### src/rtl/riscv_pkg.sv
// Shared RV32I decode definitions for the ID stage.
//   - opcode constants for the supported instruction classes
//   - alu_op_e   : ALU operation selector carried to EX
//   - imm_type_e : immediate format selector for id_stage_imm_gen
//   - ctrl_t     : control bundle registered into ID/EX
//   - alu_op_from_funct : funct3/funct7 -> ALU operation
package riscv_pkg;

    localparam logic [6:0] OPC_OP     = 7'b0110011;
    localparam logic [6:0] OPC_OP_IMM = 7'b0010011;
    localparam logic [6:0] OPC_LOAD   = 7'b0000011;
    localparam logic [6:0] OPC_STORE  = 7'b0100011;
    localparam logic [6:0] OPC_BRANCH = 7'b1100011;
    localparam logic [6:0] OPC_JAL    = 7'b1101111;
    localparam logic [6:0] OPC_JALR   = 7'b1100111;
    localparam logic [6:0] OPC_LUI    = 7'b0110111;
    localparam logic [6:0] OPC_AUIPC  = 7'b0010111;

    typedef enum logic [3:0] {
        ALU_ADD, ALU_SUB, ALU_SLL, ALU_SLT, ALU_SLTU,
        ALU_XOR, ALU_SRL, ALU_SRA, ALU_OR, ALU_AND, ALU_PASSB
    } alu_op_e;

    typedef enum logic [2:0] {IMM_I, IMM_S, IMM_B, IMM_U, IMM_J} imm_type_e;

    typedef struct packed {
        alu_op_e    alu_op;
        logic       alu_src_imm;
        logic       alu_src_pc;
        logic       mem_read;
        logic       mem_write;
        logic [2:0] mem_size;
        logic       reg_write;
        logic       mem_to_reg;
        logic       branch;
        logic       jump;
    } ctrl_t;

    // alt is instr[30]; it selects SUB only for register-register ops,
    // but selects SRA for both SRA and SRAI.
    function automatic alu_op_e alu_op_from_funct(input logic [2:0] f3,
                                                  input logic       alt,
                                                  input logic       is_reg);
        case (f3)
            3'b000:  return (is_reg && alt) ? ALU_SUB : ALU_ADD;
            3'b001:  return ALU_SLL;
            3'b010:  return ALU_SLT;
            3'b011:  return ALU_SLTU;
            3'b100:  return ALU_XOR;
            3'b101:  return alt ? ALU_SRA : ALU_SRL;
            3'b110:  return ALU_OR;
            default: return ALU_AND;
        endcase
    endfunction

endpackage

### src/rtl/id_stage_if.sv
// ID/EX pipeline register bundle, driven by id_stage and read by EX.
//   ex_valid_o    : ID/EX holds a valid instruction
//   ex_pc_o       : PC of the held instruction
//   ex_rs1_data_o : operand 1 after write-back bypass
//   ex_rs2_data_o : operand 2 after write-back bypass
//   ex_imm_o      : sign-extended immediate
//   ex_rs1_o/ex_rs2_o/ex_rd_o : register indices for EX forwarding / WB
//   ex_ctrl_o     : control bundle (all zero for bubbles)
//   ex_illegal_o  : unsupported opcode, executed as NOP
interface id_stage_if
    import riscv_pkg::*;
#(
    parameter int unsigned XLEN = 32
);
    logic            ex_valid_o;
    logic [XLEN-1:0] ex_pc_o;
    logic [XLEN-1:0] ex_rs1_data_o;
    logic [XLEN-1:0] ex_rs2_data_o;
    logic [XLEN-1:0] ex_imm_o;
    logic [4:0]      ex_rs1_o;
    logic [4:0]      ex_rs2_o;
    logic [4:0]      ex_rd_o;
    ctrl_t           ex_ctrl_o;
    logic            ex_illegal_o;

    modport master (
        output ex_valid_o, ex_pc_o, ex_rs1_data_o, ex_rs2_data_o, ex_imm_o,
               ex_rs1_o, ex_rs2_o, ex_rd_o, ex_ctrl_o, ex_illegal_o
    );

    modport slave (
        input  ex_valid_o, ex_pc_o, ex_rs1_data_o, ex_rs2_data_o, ex_imm_o,
               ex_rs1_o, ex_rs2_o, ex_rd_o, ex_ctrl_o, ex_illegal_o
    );
endinterface

### src/rtl/id_stage_imm_gen.sv
// Immediate generator: combinational (instruction, format) -> 32-bit
// sign-extended immediate. The opcode bits are not needed here.
//   instr_i    : instruction bits [31:7]
//   imm_type_i : immediate format
//   imm_o      : sign-extended immediate
module id_stage_imm_gen
    import riscv_pkg::*;
(
    input  logic [31:7] instr_i,
    input  imm_type_e   imm_type_i,
    output logic [31:0] imm_o
);
    always_comb begin
        case (imm_type_i)
            IMM_S:   imm_o = {{21{instr_i[31]}}, instr_i[30:25], instr_i[11:7]};
            IMM_B:   imm_o = {{20{instr_i[31]}}, instr_i[7], instr_i[30:25],
                              instr_i[11:8], 1'b0};
            IMM_U:   imm_o = {instr_i[31:12], 12'b0};
            IMM_J:   imm_o = {{12{instr_i[31]}}, instr_i[19:12], instr_i[20],
                              instr_i[30:21], 1'b0};
            default: imm_o = {{21{instr_i[31]}}, instr_i[30:20]};
        endcase
    end
endmodule

### src/rtl/id_stage.sv
// Decode stage plus ID/EX pipeline register of the 5-stage RV32I core.
//   clk_i, reset_i           : clock, asynchronous active-high reset
//   id_valid_i/instr_i/pc_i  : IF/ID contents
//   rf_raddr*_o, rf_rdata*_i : register-file read port (combinational)
//   wb_regwrite_i/rd_i/wdata_i : write-back port, bypassed into operands
//   flush_i                  : kill the ID instruction (taken branch in EX)
//   ex_stall_i               : EX/MEM busy, hold ID/EX
//   if_stall_o               : hold PC and IF/ID
//   ex                       : ID/EX register bundle (id_stage_if.master)
module id_stage
    import riscv_pkg::*;
#(
    parameter int unsigned     XLEN   = 32,
    parameter logic [XLEN-1:0] RST_PC = '0
)
(
    input  logic            clk_i,
    input  logic            reset_i,
    input  logic            id_valid_i,
    input  logic [31:0]     id_instr_i,
    input  logic [XLEN-1:0] id_pc_i,
    output logic [4:0]      rf_raddr1_o,
    output logic [4:0]      rf_raddr2_o,
    input  logic [XLEN-1:0] rf_rdata1_i,
    input  logic [XLEN-1:0] rf_rdata2_i,
    input  logic            wb_regwrite_i,
    input  logic [4:0]      wb_rd_i,
    input  logic [XLEN-1:0] wb_wdata_i,
    input  logic            flush_i,
    input  logic            ex_stall_i,
    output logic            if_stall_o,
    id_stage_if.master      ex
);
    logic [6:0]      opcode;
    logic [4:0]      rs1_a, rs2_a, rd_a;
    logic [2:0]      funct3;
    ctrl_t           ctrl_d;
    imm_type_e       imm_type;
    logic            illegal_d;
    logic            use_rs1, use_rs2;
    logic [31:0]     imm32;
    logic [XLEN-1:0] op1_d, op2_d;
    logic            load_use;

    logic            valid_q;
    logic [XLEN-1:0] pc_q, rs1_data_q, rs2_data_q, imm_q;
    logic [4:0]      rs1_q, rs2_q, rd_q;
    ctrl_t           ctrl_q;
    logic            illegal_q;

    assign opcode      = id_instr_i[6:0];
    assign rd_a        = id_instr_i[11:7];
    assign funct3      = id_instr_i[14:12];
    assign rs1_a       = id_instr_i[19:15];
    assign rs2_a       = id_instr_i[24:20];
    assign rf_raddr1_o = rs1_a;
    assign rf_raddr2_o = rs2_a;

    always_comb begin
        ctrl_d    = '0;
        imm_type  = IMM_I;
        illegal_d = 1'b0;
        use_rs1   = 1'b0;
        use_rs2   = 1'b0;
        case (opcode)
            OPC_OP: begin
                ctrl_d.alu_op    = alu_op_from_funct(funct3, id_instr_i[30], 1'b1);
                ctrl_d.reg_write = 1'b1;
                use_rs1 = 1'b1;
                use_rs2 = 1'b1;
            end
            OPC_OP_IMM: begin
                ctrl_d.alu_op      = alu_op_from_funct(funct3, id_instr_i[30], 1'b0);
                ctrl_d.alu_src_imm = 1'b1;
                ctrl_d.reg_write   = 1'b1;
                use_rs1 = 1'b1;
            end
            OPC_LOAD: begin
                ctrl_d.alu_op      = ALU_ADD;
                ctrl_d.alu_src_imm = 1'b1;
                ctrl_d.mem_read    = 1'b1;
                ctrl_d.mem_size    = funct3;
                ctrl_d.reg_write   = 1'b1;
                ctrl_d.mem_to_reg  = 1'b1;
                use_rs1 = 1'b1;
            end
            OPC_STORE: begin
                ctrl_d.alu_op      = ALU_ADD;
                ctrl_d.alu_src_imm = 1'b1;
                ctrl_d.mem_write   = 1'b1;
                ctrl_d.mem_size    = funct3;
                imm_type = IMM_S;
                use_rs1  = 1'b1;
                use_rs2  = 1'b1;
            end
            OPC_BRANCH: begin
                ctrl_d.alu_op = ALU_SUB;
                ctrl_d.branch = 1'b1;
                imm_type = IMM_B;
                use_rs1  = 1'b1;
                use_rs2  = 1'b1;
            end
            OPC_JAL: begin
                ctrl_d.alu_op     = ALU_ADD;
                ctrl_d.alu_src_pc = 1'b1;
                ctrl_d.reg_write  = 1'b1;
                ctrl_d.jump       = 1'b1;
                imm_type = IMM_J;
            end
            OPC_JALR: begin
                ctrl_d.alu_op      = ALU_ADD;
                ctrl_d.alu_src_imm = 1'b1;
                ctrl_d.reg_write   = 1'b1;
                ctrl_d.jump        = 1'b1;
                use_rs1 = 1'b1;
            end
            OPC_LUI: begin
                ctrl_d.alu_op      = ALU_PASSB;
                ctrl_d.alu_src_imm = 1'b1;
                ctrl_d.reg_write   = 1'b1;
                imm_type = IMM_U;
            end
            OPC_AUIPC: begin
                ctrl_d.alu_op      = ALU_ADD;
                ctrl_d.alu_src_pc  = 1'b1;
                ctrl_d.alu_src_imm = 1'b1;
                ctrl_d.reg_write   = 1'b1;
                imm_type = IMM_U;
            end
            default: illegal_d = 1'b1;
        endcase
        if (rd_a == 5'd0) ctrl_d.reg_write = 1'b0;
    end

    id_stage_imm_gen u_imm_gen (
        .instr_i    (id_instr_i[31:7]),
        .imm_type_i (imm_type),
        .imm_o      (imm32)
    );

    // Write-first bypass: the register file is written at the same edge
    // ID/EX loads, so its read data is one write stale.
    always_comb begin
        op1_d = rf_rdata1_i;
        op2_d = rf_rdata2_i;
        if (rs1_a == 5'd0)
            op1_d = '0;
        else if (wb_regwrite_i && wb_rd_i == rs1_a)
            op1_d = wb_wdata_i;
        if (rs2_a == 5'd0)
            op2_d = '0;
        else if (wb_regwrite_i && wb_rd_i == rs2_a)
            op2_d = wb_wdata_i;
    end

    assign load_use = id_valid_i && valid_q && ctrl_q.mem_read && rd_q != 5'd0 &&
                      ((use_rs1 && rs1_a == rd_q) || (use_rs2 && rs2_a == rd_q));

    assign if_stall_o = !flush_i && (ex_stall_i || load_use);

    // Bubbles (flush, load-use, invalid IF/ID) always carry ctrl=0.
    always_ff @(posedge clk_i or posedge reset_i) begin
        if (reset_i) begin
            valid_q    <= 1'b0;
            pc_q       <= RST_PC;
            rs1_data_q <= '0;
            rs2_data_q <= '0;
            imm_q      <= '0;
            rs1_q      <= '0;
            rs2_q      <= '0;
            rd_q       <= '0;
            ctrl_q     <= '0;
            illegal_q  <= 1'b0;
        end else if (flush_i || (!ex_stall_i && load_use)) begin
            valid_q   <= 1'b0;
            ctrl_q    <= '0;
            illegal_q <= 1'b0;
        end else if (!ex_stall_i) begin
            valid_q    <= id_valid_i;
            pc_q       <= id_pc_i;
            rs1_data_q <= op1_d;
            rs2_data_q <= op2_d;
            imm_q      <= XLEN'($signed(imm32));
            rs1_q      <= rs1_a;
            rs2_q      <= rs2_a;
            rd_q       <= rd_a;
            ctrl_q     <= id_valid_i ? ctrl_d : '0;
            illegal_q  <= id_valid_i && illegal_d;
        end
    end

    assign ex.ex_valid_o    = valid_q;
    assign ex.ex_pc_o       = pc_q;
    assign ex.ex_rs1_data_o = rs1_data_q;
    assign ex.ex_rs2_data_o = rs2_data_q;
    assign ex.ex_imm_o      = imm_q;
    assign ex.ex_rs1_o      = rs1_q;
    assign ex.ex_rs2_o      = rs2_q;
    assign ex.ex_rd_o       = rd_q;
    assign ex.ex_ctrl_o     = ctrl_q;
    assign ex.ex_illegal_o  = illegal_q;
endmodule

### src/flat_wrapper.sv
// flat-port wrapper written by rule: the top's interface ports become plain ports
module id_stage_flat import riscv_pkg::*;
#(
    parameter int unsigned     XLEN   = 32,
    parameter logic [XLEN-1:0] RST_PC = '0
)
  (clk_i, reset_i, id_valid_i, id_instr_i, id_pc_i, rf_raddr1_o, rf_raddr2_o, rf_rdata1_i, rf_rdata2_i, wb_regwrite_i, wb_rd_i, wb_wdata_i, flush_i, ex_stall_i, if_stall_o, ex_ex_valid_o, ex_ex_pc_o, ex_ex_rs1_data_o, ex_ex_rs2_data_o, ex_ex_imm_o, ex_ex_rs1_o, ex_ex_rs2_o, ex_ex_rd_o, ex_ex_ctrl_o, ex_ex_illegal_o);
  id_stage_if #(.XLEN(XLEN)) ex_i ();
  input  logic clk_i;
  input  logic reset_i;
  input  logic id_valid_i;
  input  logic [31:0] id_instr_i;
  input  logic [XLEN-1:0] id_pc_i;
  output logic [4:0] rf_raddr1_o;
  output logic [4:0] rf_raddr2_o;
  input  logic [XLEN-1:0] rf_rdata1_i;
  input  logic [XLEN-1:0] rf_rdata2_i;
  input  logic wb_regwrite_i;
  input  logic [4:0] wb_rd_i;
  input  logic [XLEN-1:0] wb_wdata_i;
  input  logic flush_i;
  input  logic ex_stall_i;
  output logic if_stall_o;
  output wire logic [$bits(ex_i.ex_valid_o)-1:0] ex_ex_valid_o;
  output wire logic [$bits(ex_i.ex_pc_o)-1:0] ex_ex_pc_o;
  output wire logic [$bits(ex_i.ex_rs1_data_o)-1:0] ex_ex_rs1_data_o;
  output wire logic [$bits(ex_i.ex_rs2_data_o)-1:0] ex_ex_rs2_data_o;
  output wire logic [$bits(ex_i.ex_imm_o)-1:0] ex_ex_imm_o;
  output wire logic [$bits(ex_i.ex_rs1_o)-1:0] ex_ex_rs1_o;
  output wire logic [$bits(ex_i.ex_rs2_o)-1:0] ex_ex_rs2_o;
  output wire logic [$bits(ex_i.ex_rd_o)-1:0] ex_ex_rd_o;
  output wire logic [$bits(ex_i.ex_ctrl_o)-1:0] ex_ex_ctrl_o;
  output wire logic [$bits(ex_i.ex_illegal_o)-1:0] ex_ex_illegal_o;
  assign ex_ex_valid_o = ex_i.ex_valid_o;
  assign ex_ex_pc_o = ex_i.ex_pc_o;
  assign ex_ex_rs1_data_o = ex_i.ex_rs1_data_o;
  assign ex_ex_rs2_data_o = ex_i.ex_rs2_data_o;
  assign ex_ex_imm_o = ex_i.ex_imm_o;
  assign ex_ex_rs1_o = ex_i.ex_rs1_o;
  assign ex_ex_rs2_o = ex_i.ex_rs2_o;
  assign ex_ex_rd_o = ex_i.ex_rd_o;
  assign ex_ex_ctrl_o = ex_i.ex_ctrl_o;
  assign ex_ex_illegal_o = ex_i.ex_illegal_o;
  id_stage #(.XLEN(XLEN), .RST_PC(RST_PC)) u_core (.clk_i(clk_i), .reset_i(reset_i), .id_valid_i(id_valid_i), .id_instr_i(id_instr_i), .id_pc_i(id_pc_i), .rf_raddr1_o(rf_raddr1_o), .rf_raddr2_o(rf_raddr2_o), .rf_rdata1_i(rf_rdata1_i), .rf_rdata2_i(rf_rdata2_i), .wb_regwrite_i(wb_regwrite_i), .wb_rd_i(wb_rd_i), .wb_wdata_i(wb_wdata_i), .flush_i(flush_i), .ex_stall_i(ex_stall_i), .if_stall_o(if_stall_o), .ex(ex_i));
endmodule
### config.mk
export PLATFORM = asap7
export DESIGN_NAME = id_stage_flat
export DESIGN_NICKNAME = d
export VERILOG_FILES = /design/src/rtl/riscv_pkg.sv /design/src/rtl/id_stage_if.sv /design/src/rtl/id_stage_imm_gen.sv /design/src/rtl/id_stage.sv /design/src/flat_wrapper.sv
export SDC_FILE = /design/constraint.sdc
export NUM_CORES = 1
export LEC_CHECK = 0
export CORE_MARGIN = 1.2
export CORE_UTILIZATION = 64
export CORNER = BC
export CTS_CLUSTER_SIZE = 28
export DETAILED_ROUTE_END_ITERATION = 8
export DONT_BUFFER_PORTS = 1
export MAX_ROUTING_LAYER = M5
export PLACE_DENSITY_LB_ADDON = 0.1
export SETUP_SLACK_MARGIN = 5.0
export SYNTH_ARGS = -nofsm -noshare
export SYNTH_HDL_FRONTEND = slang
export SYNTH_SLANG_ARGS = --single-unit
export TNS_END_PERCENT = 30
### constraint.sdc
# times in ps, capacitances in fF
create_clock -name clk_i -period 370 [get_ports clk_i]
set_input_delay 18.5 -clock clk_i [delete_from_list [all_inputs] [get_ports clk_i]]
set_output_delay 18.5 -clock clk_i [all_outputs]
set_load 2 [all_outputs]
==> metrics, run 1 <==
status complete, no violations; Min-Delay Path Depth 4; Max-Cap Viols 0; netlist area before placement 154 um^2; sequential area share after synthesis 39.1%; R2R Setup Slk 67 ps; Mapped Cells 1,064; Skew-Pair Late Insertion Delay 65 ps; n_diodes 0; CTS Buffer Depth 2; CORE AREA 234 um^2; Post-synth top flop DFFASRHQNx1; Synth async-reset ratio 100%; Via density 8.34; routed len/inst 2.89 um; GRT Util Overall 21.5%; largest stage delay on the critical path 54 ps; worst hold path class in -> reg; die height 17.9 um; root buf cell BUFx4; R2R depth 7; worst-path cell chain XOR2x2, AND5x1, OAI21x1, BUFx3, AO21x1, AOI21x1; Simple-Gate Fraction of Synth Area 7.70%; Layout Skew 5.05 ps; post-synthesis adder-cell area fraction 0%; Startpoint Class flop; M3 wire len 2470 um; total CTS buffers 17; main combinational cell family by area after synthesis compound AO/OA/AOI/OAI gates; Site Rows 56; share of the synthesized area in the top cell type 39.1%; setup TNS 0 ps; IO Count 342; post-synthesis average cell area 0.145 um^2; share of cells above drive strength 1 46.8%; WP data arrival 288 ps; Setup violations, final 0; Critical Path RT 352 ps; xor/xnor share of the synthesized area 2.25%; CP max-delay cell DFFASRHQNx1; Chip Width 17.9 um; nets 1,796; remaining global-route overflow 0; routed via count 14,600; worst slew pin tran 267 ps; CP top delay family compound AO/OA/AOI/OAI gates; Final ANT Viol Nets 0; number of global-route vias before repair 11,600; drt first pass iters 4; crit end category output port; DRC Markers 0; clock slew at reported path FFs 15 ps; RSZ-0062 raised after global routing false; DR WL M4 991 um; largest area contributor in the netlist DFFASRHQNx1; detailed placer's ending HPWL 2870 um; first-pass GRT wire length 6740 um; fin crit share 82.7%; final wirelength 5050 um; Tmin final 306 ps; largest net degree at the start of global routing 116; number of library cell types mapped by synthesis 43; startpoint of the worst register-to-register path u_core.ex.ex_rd_o[3]; synth cell count leaders 174 x INVx1, 159 x DFFASRHQNx1, 141 x OA21x2; post-cts resize count 0; H-tree levels 4; Buf/Inv on CP 1; TritonCTS clock tree done; M2 Wirelength 1270 um; Layout fillers 908; DR iter-0 viols 521; most frequent cell after synthesis INVx1; Relative slew margins 16.6%; worst hold endpoint u_core.ex.ex_imm_o[21]; Peak Freq 3.27 GHz; crit path from u_core.ex.ex_rd_o[0]; post-layout util 85.0%; synthesis-to-layout area growth 28.6%; Slew Limit Fails 0; VDD IR max 3910 uV; Hold Crit Start id_instr_i[21]; Leak 0.0859 uW; synth warn 1; worst flop-to-flop path endpoint u_core.ex.ex_imm_o[3]; clock sinks 159; Cell Pwr Density 9760 nW/um^2; Port-buffer cells 0; CP Class reg -> out; CP max FO 41; Synth Register Bits 159; die area 321 um^2; Final Hold Fails 0; Initial Util 66.1%; complex-gate fraction of the synthesized area 39.0%; Area contributors post-synth DFFASRHQNx1 39%, OA21x2 9.3%, AOI221x1 8.5%; Placer Congestion 0.617
-- where the power goes --
group	internal, uW	leakage (uW)	switching, uW
clock	289	0.00441	302
combinational	318	0.0629	332
sequential	641	0.0186	54.9
total	1250	0.0859	690
-- routing by layer --
metal	GRT usage (%)	share of wire [%]
M2	34.9	25
M3	32.7	49
M4	7.75	20
M5	5.99	6.4
M6	-	0
M7	-	0
-- area by class of cell --
class                      count  area (um^2)  area share [%]
multi-input combinational    591         75.7            38.1
sequential                   159         60.3            30.4
timing repair buffer         520         38.4            19.3
inverter                     177         7.81            3.94
tie                          159         6.95            3.50
clock buffer                  18         3.44            1.73
tap                          112         3.27            1.65
clock inverter                14         2.71            1.37
-- layout by cell type (no fill, tap or decap), types with 5 or more instances in the layout --
cell / n
AO31x2: 32
AO21x1: 88
BUFx10: 16
OA21x2: 141
BUFx2: 505
NAND2x1: 10
XOR2x2: 5
AND5x1: 35
OAI21x1: 9
AND2x2: 11
AO221x1: 80
BUFx3: 12
INVx1: 173
OR5x1: 7
TIEHIx1: 159
XNOR2x2: 9
AO32x1: 18
DFFASRHQNx1: 159
AND3x1: 42
AOI221x1: 64
AO22x1: 7
-- timing repair --
item,4_1_cts,5_1_grt
hold endpoints to repair,235,137
setup buffers,0,0
hold buffers,251,253
-- sequential cells by signal, summed over array words and instances, names as in the netlist --
signal                   cells
u_core.ex.ex_imm_o          32
u_core.ex.ex_pc_o           32
u_core.ex.ex_rs1_data_o     32
u_core.ex.ex_rs2_data_o     32
u_core.ex.ex_ctrl_o         14
u_core.ex.ex_rd_o            5
u_core.ex.ex_rs1_o           5
u_core.ex.ex_rs2_o           5
u_core.ex.ex_illegal_o       1
u_core.ex.ex_valid_o         1
-- worst max path at each step --
stage | end | slack (ps) | cells after the start
floorplan | u_core.ex.ex_ctrl_o[0] | 53 | 1
global placement | u_core.ex.ex_imm_o[29] | 96 | 6
detailed placement | u_core.ex.ex_imm_o[30] | 92 | 6
CTS | if_stall_o | 67 | 6
global route | if_stall_o | 58 | 6
finish | if_stall_o | 64 | 6
-- worst reg2reg max path, delay by kind of cell (launching register included) --
| family | cells | stage delay [ps] |
|---|---|---|
| compound gates | 2 | 78 |
| buf+inv | 3 | 92 |
| flops | 1 | 56 |
| simple gates | 2 | 64 |
-- cells by family (layout without fill, tap and decap cells) --
kind of cell | count (synthesis) | count (layout)
compound gates | 451 | 451
xor+xnor | 21 | 21
buf+inv | 313 | 729
flops | 159 | 159
simple gates | 119 | 119
other cells | 1 | 159
-- stage by stage --
step	total power (uW)	hold WS [ps]	cell area [um^2]	std cells	setup slack, ps
2_1_floorplan	1140	22.6	161	1222	53.1
3_3_place_gp	1160	22.2	156	1214	95.7
3_5_place_dp	1160	23.0	156	1214	92.4
4_1_cts	1830	-28.7	180	1497	67.2
5_1_grt	1980	0.0556	199	1750	57.9
6_report	1940	2.22	199	1750	63.9
(Power assumes the default switching activity.)
==> inputs of run 2 (changes only) <==
ABC_AREA = 1   (was not set)
CORE_UTILIZATION = 65   (was 64)
clock period = 314 ps   (was 370 ps; I/O delays follow)
==> metrics, run 2 <==
status complete, but fails checks; failing checks slew limit; clock slew at reported path FFs 17 ps; VDD IR max 4170 uV; remaining global-route overflow 0; Initial Util 66.6%; detailed placer's ending HPWL 3200 um; Placer Congestion 0.633; final wirelength 5280 um; number of library cell types mapped by synthesis 34; DRC Markers 0; routed len/inst 2.53 um; Site Rows 62; crit end category output port; worst hold path class in -> reg; share of cells above drive strength 1 40.3%; Hold Crit Start id_instr_i[3]; GRT Util Overall 19.6%; R2R depth 10; Layout Skew 4.59 ps; fin crit share 95.9%; WP data arrival 285 ps; Setup violations, final 0; CORE AREA 286 um^2; synth warn 1; RSZ-0062 raised after global routing false; TritonCTS clock tree done; Post-CTS Setup Inserts 0; Port-buffer cells 0; largest area contributor in the netlist DFFASRHQNx1; n_diodes 0; post-layout util 84.6%; Slew Limit Fails 69; Synth Register Bits 159; most frequent cell after synthesis OAI21x1; CP Class reg -> out; worst flop-to-flop path endpoint u_core.ex.ex_pc_o[31]; Cell Pwr Density 9780 nW/um^2; Startpoint Class flop; share of the synthesized area in the top cell type 31.7%; Leak 0.130 uW; post-synthesis average cell area 0.146 um^2; worst hold endpoint u_core.ex.ex_ctrl_o[12]; CTS Buffer Depth 2; synthesis-to-layout area growth 27.0%; most frequent cells in the layout 556 x BUFx2, 241 x OAI21x1, 193 x INVx1; Chip Width 19.5 um; Tmin final 301 ps; drt first pass iters 4; R2R Setup Slk 27 ps; Area contributors post-synth DFFASRHQNx1 32%, OAI21x1 15%, NAND3x1 13%; number of global-route vias before repair 12,400; first-pass GRT wire length 7220 um; die area 381 um^2; setup TNS 0 ps; Post-synth top flop DFFASRHQNx1; Synth async-reset ratio 100%; Skew-Pair Late Insertion Delay 63 ps; Critical Path RT 298 ps; most common cell after layout, fill and taps aside BUFx2; startpoint of the worst register-to-register path u_core.ex.ex_rd_o[0]; clock sinks 159; netlist area before placement 190 um^2; Via density 7.16; IO Count 342; Final Hold Fails 0; sequential area share after synthesis 31.7%; synth cell count leaders 241 x OAI21x1, 197 x INVx1, 159 x DFFASRHQNx1, 159 x NAND3x1, 155 x NAND2x1; Min-Delay Path Depth 5; Hold WS 0.598 ps; Relative slew margins -34.5%; total CTS buffers 17; Final ANT Viol Nets 0; die height 19.5 um; worst slew pin tran 430 ps; routed via count 15,000; Peak Freq 3.32 GHz; CP max FO 16; largest net degree at the start of global routing 119; Mapped Cells 1,300; Max-Cap Viols 0; nets 2,124; H-tree levels 4; Layout fillers 1,077; DR iter-0 viols 393; root buf cell BUFx4
run 2: cell types whose count changed in the layout (fill, tap and decap cells not counted), sizes merged, moves of 21 or more:
cell	previous run	this run
OAI21	9	241
NAND3	1	218
NAND2	10	209
OA21	141	4
AO21	88	3
AO221	80	0
BUF	538	614
AOI21	1	68
AOI221	64	0
AND3	42	3
AND5	35	2
AO31	32	1
NOR2	2	25
INV	185	206
run 2: worst max-delay path: stages (launching register included):
cell,delay [ps]
DFFASRHQNx1,60
XNOR2x2,29
NOR2x1,9
NAND3x1,14
OAI21x1,11
AOI21x1,14
BUFx6f,20
BUFx12f,23
NOR2x1,20
run 2: area by class of cell:
cell class | count | area [um^2] | area share [%]
Sequential cell | 159 | 60.3 | 24.9
Clock inverter | 14 | 2.67 | 1.10
Tie cell | 159 | 6.95 | 2.88
Clock buffer | 18 | 3.60 | 1.49
Multi-Input combinational cell | 822 | 111 | 45.7
Tap cell | 124 | 3.62 | 1.50
Inverter | 198 | 8.76 | 3.63
Timing Repair Buffer | 596 | 45.2 | 18.7
run 2: report_power, final:
| group | leakage (uW) | total [uW] | internal (uW) | switching [uW] |
|---|---|---|---|---|
| Sequential | 0.0179 | 733 | 699 | 34.4 |
| Combinational | 0.108 | 916 | 342 | 574 |
| Clock | 0.00455 | 715 | 356 | 359 |
| Total | 0.130 | 2360 | 1400 | 967 |
run 2: cell families (layout without fill, tap and decap cells):
| logic type | after synthesis | count (layout) | synth area share, % |
|---|---|---|---|
| AO/OA/AOI/OAI | 320 | 320 | 19.6 |
| XOR/XNOR | 26 | 26 | 2.19 |
| buffers and inverters | 318 | 826 | 10.2 |
| flip-flops | 159 | 159 | 31.7 |
| other | 1 | 159 | 0.0230 |
| AND/OR/NAND/NOR | 476 | 476 | 36.3 |
run 2: through the flow:
step | std cells | total power, uW | area, um^2 | setup WS [ps]
6_report | 2090 | 2360 | 242 | 12.8
5_1_grt | 2090 | 2420 | 242 | 2.78
4_1_cts | 1844 | 2260 | 224 | 11.9
3_5_place_dp | 1501 | 1420 | 195 | 68.2
3_3_place_gp | 1501 | 1410 | 195 | 73.3
2_1_floorplan | 1458 | 1400 | 197 | 91.7
run 2: worst max path at each step:
stage          slack (ps)                          to            startpoint  depth (start not counted)
6_report               13                  if_stall_o  u_core.ex.ex_rd_o[2]                          8
5_1_grt                 3                  if_stall_o  u_core.ex.ex_rd_o[2]                          8
4_1_cts                12                  if_stall_o  u_core.ex.ex_rd_o[2]                          8
3_5_place_dp           68  u_core.ex.ex_rs2_data_o[6]  u_core.ex.ex_rd_o[2]                          9
3_3_place_gp           73  u_core.ex.ex_rs2_data_o[6]  u_core.ex.ex_rd_o[2]                          9
2_1_floorplan          92       u_core.ex.ex_imm_o[0]  u_core.ex.ex_rd_o[3]                         10
run 2: routing by layer:
metal / part of all wire [%] / global-route usage [%] / vias to the layer above / wire length, um
M7: 0 / - / - / 0
M4: 16 / 7.14 / 257 / 852
M2: 28 / 31.5 / 8033 / 1470
M6: 0 / - / 0 / 0
M5: 5.5 / 6.65 / 0 / 293
M1: - / - / 5249 / -
M3: 51 / 29.0 / 1427 / 2670
run 2: timing repair:
item / CTS / global route
setup endpoints to repair: 0 / 1
hold endpoints to repair: 204 / 125
hold buffers: 311 / 246
==> inputs of run 3 (changes only) <==
CORE_UTILIZATION = 40   (was 65)
CTS_CLUSTER_DIAMETER = 20   (was not set)
clock period = 317 ps   (was 314 ps; I/O delays follow)
==> metrics, run 3 (same netlist as run 2, synthesis figures left out) <==
Crit path top cell by count OAI21x1; Layout Skew 4.35 ps; clock sinks 159; routed len/inst 2.48 um; Initial Util 40.5%; Chip Width 24.2 um; share of cells above drive strength 1 40.2%; CP max-delay cell DFFASRHQNx1; nets 2,117; Final Hold Fails 0; DRC Markers 0; synthesis-to-layout area growth 28.4%; CP max FO 53; R2R depth 10; Leak 0.134 uW; status complete, no violations; Max-Cap Viols 0; Layout fillers 2,515; remaining global-route overflow 0; VDD IR max 6260 uV; Skew-Pair Late Insertion Delay 61 ps; most common cell after layout, fill and taps aside BUFx2; CTS Buffer Depth 2; Via density 6.67; Site Rows 80; total CTS buffers 17; fin crit share 93.6%; crit end category flop; H-tree levels 4; clock slew at reported path FFs 10 ps; Slew Limit Fails 0; most frequent cells in the layout 537 x BUFx2, 241 x OAI21x1, 192 x INVx1; final wirelength 5260 um; Int Pwr 1610 uW; sw frac 37.3%; Clock Power Share 36.7%; combinational fraction of design power 35.1%; worst hold path class in -> reg; overall power 2570 uW; Setup violations, final 0; detailed placer's ending HPWL 3650 um; die area 586 um^2; largest stage delay on the critical path 56 ps; Critical Path RT 363 ps; Tmin final 297 ps; worst slew pin tran 233 ps; number of global-route vias before repair 12,200; P_sw 959 uW; Min-Delay Path Depth 4; Port-buffer cells 0; routed via count 14,100; CP Class reg -> reg; drt first pass iters 4; root buf cell BUFx8; Placer Congestion 0.593; Startpoint Class flop; Sequential Power Share 28.2%; IO Count 342; Cell Pwr Density 10,500 nW/um^2; largest net degree at the start of global routing 148; Final ANT Viol Nets 0; Peak Freq 3.37 GHz; n_diodes 0; GRT Util Overall 13.8%; first-pass GRT wire length 7570 um; die height 24.2 um; CORE AREA 470 um^2; Relative slew margins 27.3%; worst-path cell chain BUFx3, XOR2x2, NAND2x1, NOR3x1, AOI21x1, OAI21x1, BUFx6f, OAI21x1, NAND2x2, BUFx2; setup TNS 0 ps; DR iter-0 viols 197; TritonCTS clock tree done; WP data arrival 343 ps
## run 3: metrics by stage
| step | area, um^2 | utilization, % | hold WS, ps | setup slack, ps | instances |
|---|---|---|---|---|---|
| finish | 244 | 52.0 | 1.33 | 20.2 | 2119 |
| detailed placement | 197 | 41.8 | 19.7 | 66.0 | 1545 |
| floorplan | 197 | - | 18.9 | 94.7 | 1458 |
| global route | 244 | 52.0 | 0.160 | -13.1 | 2119 |
| global placement | 197 | 41.8 | 19.6 | 68.1 | 1545 |
| CTS | 227 | 48.4 | -29.6 | 6.14 | 1898 |
## run 3: timing repair
action                                 in CTS  in global routing
gates resized for setup                     0                  3
setup endpoints to repair                   1                  1
setup buffers                               1                  3
endpoints found under the hold margin     207                120
hold buffers                              320                216
cloned                                      0                  0
## run 3: layout make-up
cell class,instances,area (um^2),share of cell area [%]
Timing Repair Buffer,589,45.8,18.7
Clock inverter,10,1.12,0.459
Sequential cell,159,60.3,24.7
Tie cell,159,6.95,2.85
Tap cell,160,4.67,1.91
Inverter,198,8.78,3.59
Multi-Input combinational cell,822,111,45.3
Clock buffer,22,6.20,2.54
## run 3: routing by layer
layer  global-route usage (%)  part of all wire (%)  wire [um]
M4                       5.31                    11        602
M6                          -                     0          0
M2                       23.1                    36       1910
M3                       19.4                    46       2420
M7                          -                     0          0
M5                       4.63                   6.3        332
## run 3: final timing paths
path,slack [ps],from,endpoint
worst max-delay path,20,u_core.ex.ex_rd_o[2],u_core.ex.ex_pc_o[31]
worst min-delay path,1,id_valid_i,u_core.ex.ex_valid_o
worst max register to register,20,u_core.ex.ex_rd_o[2],u_core.ex.ex_pc_o[31]
worst min register to register,40,u_core.ex.ex_valid_o,u_core.ex.ex_valid_o
max in group asynchronous,225,reset_i,u_core.ex.ex_rs2_data_o[8]
min in group asynchronous,4,reset_i,u_core.ex.ex_pc_o[11]
## run 3: power by group through the flow
stage	Combinational (uW)	Clock, uW	Sequential (uW)
detailed placement	684	0	738
finish	901	944	725
global placement	681	0	738
CTS	810	961	726
global route	946	988	728
floorplan	651	0	735
## run 3: worst max-delay path, delay by kind of cell, from the launching register on
| kind | cells | cell delay, ps |
|---|---|---|
| flops | 1 | 56 |
| compound gates | 3 | 51 |
| buf+inv | 3 | 63 |
| xor+xnor | 1 | 24 |
| simple gates | 3 | 33 |
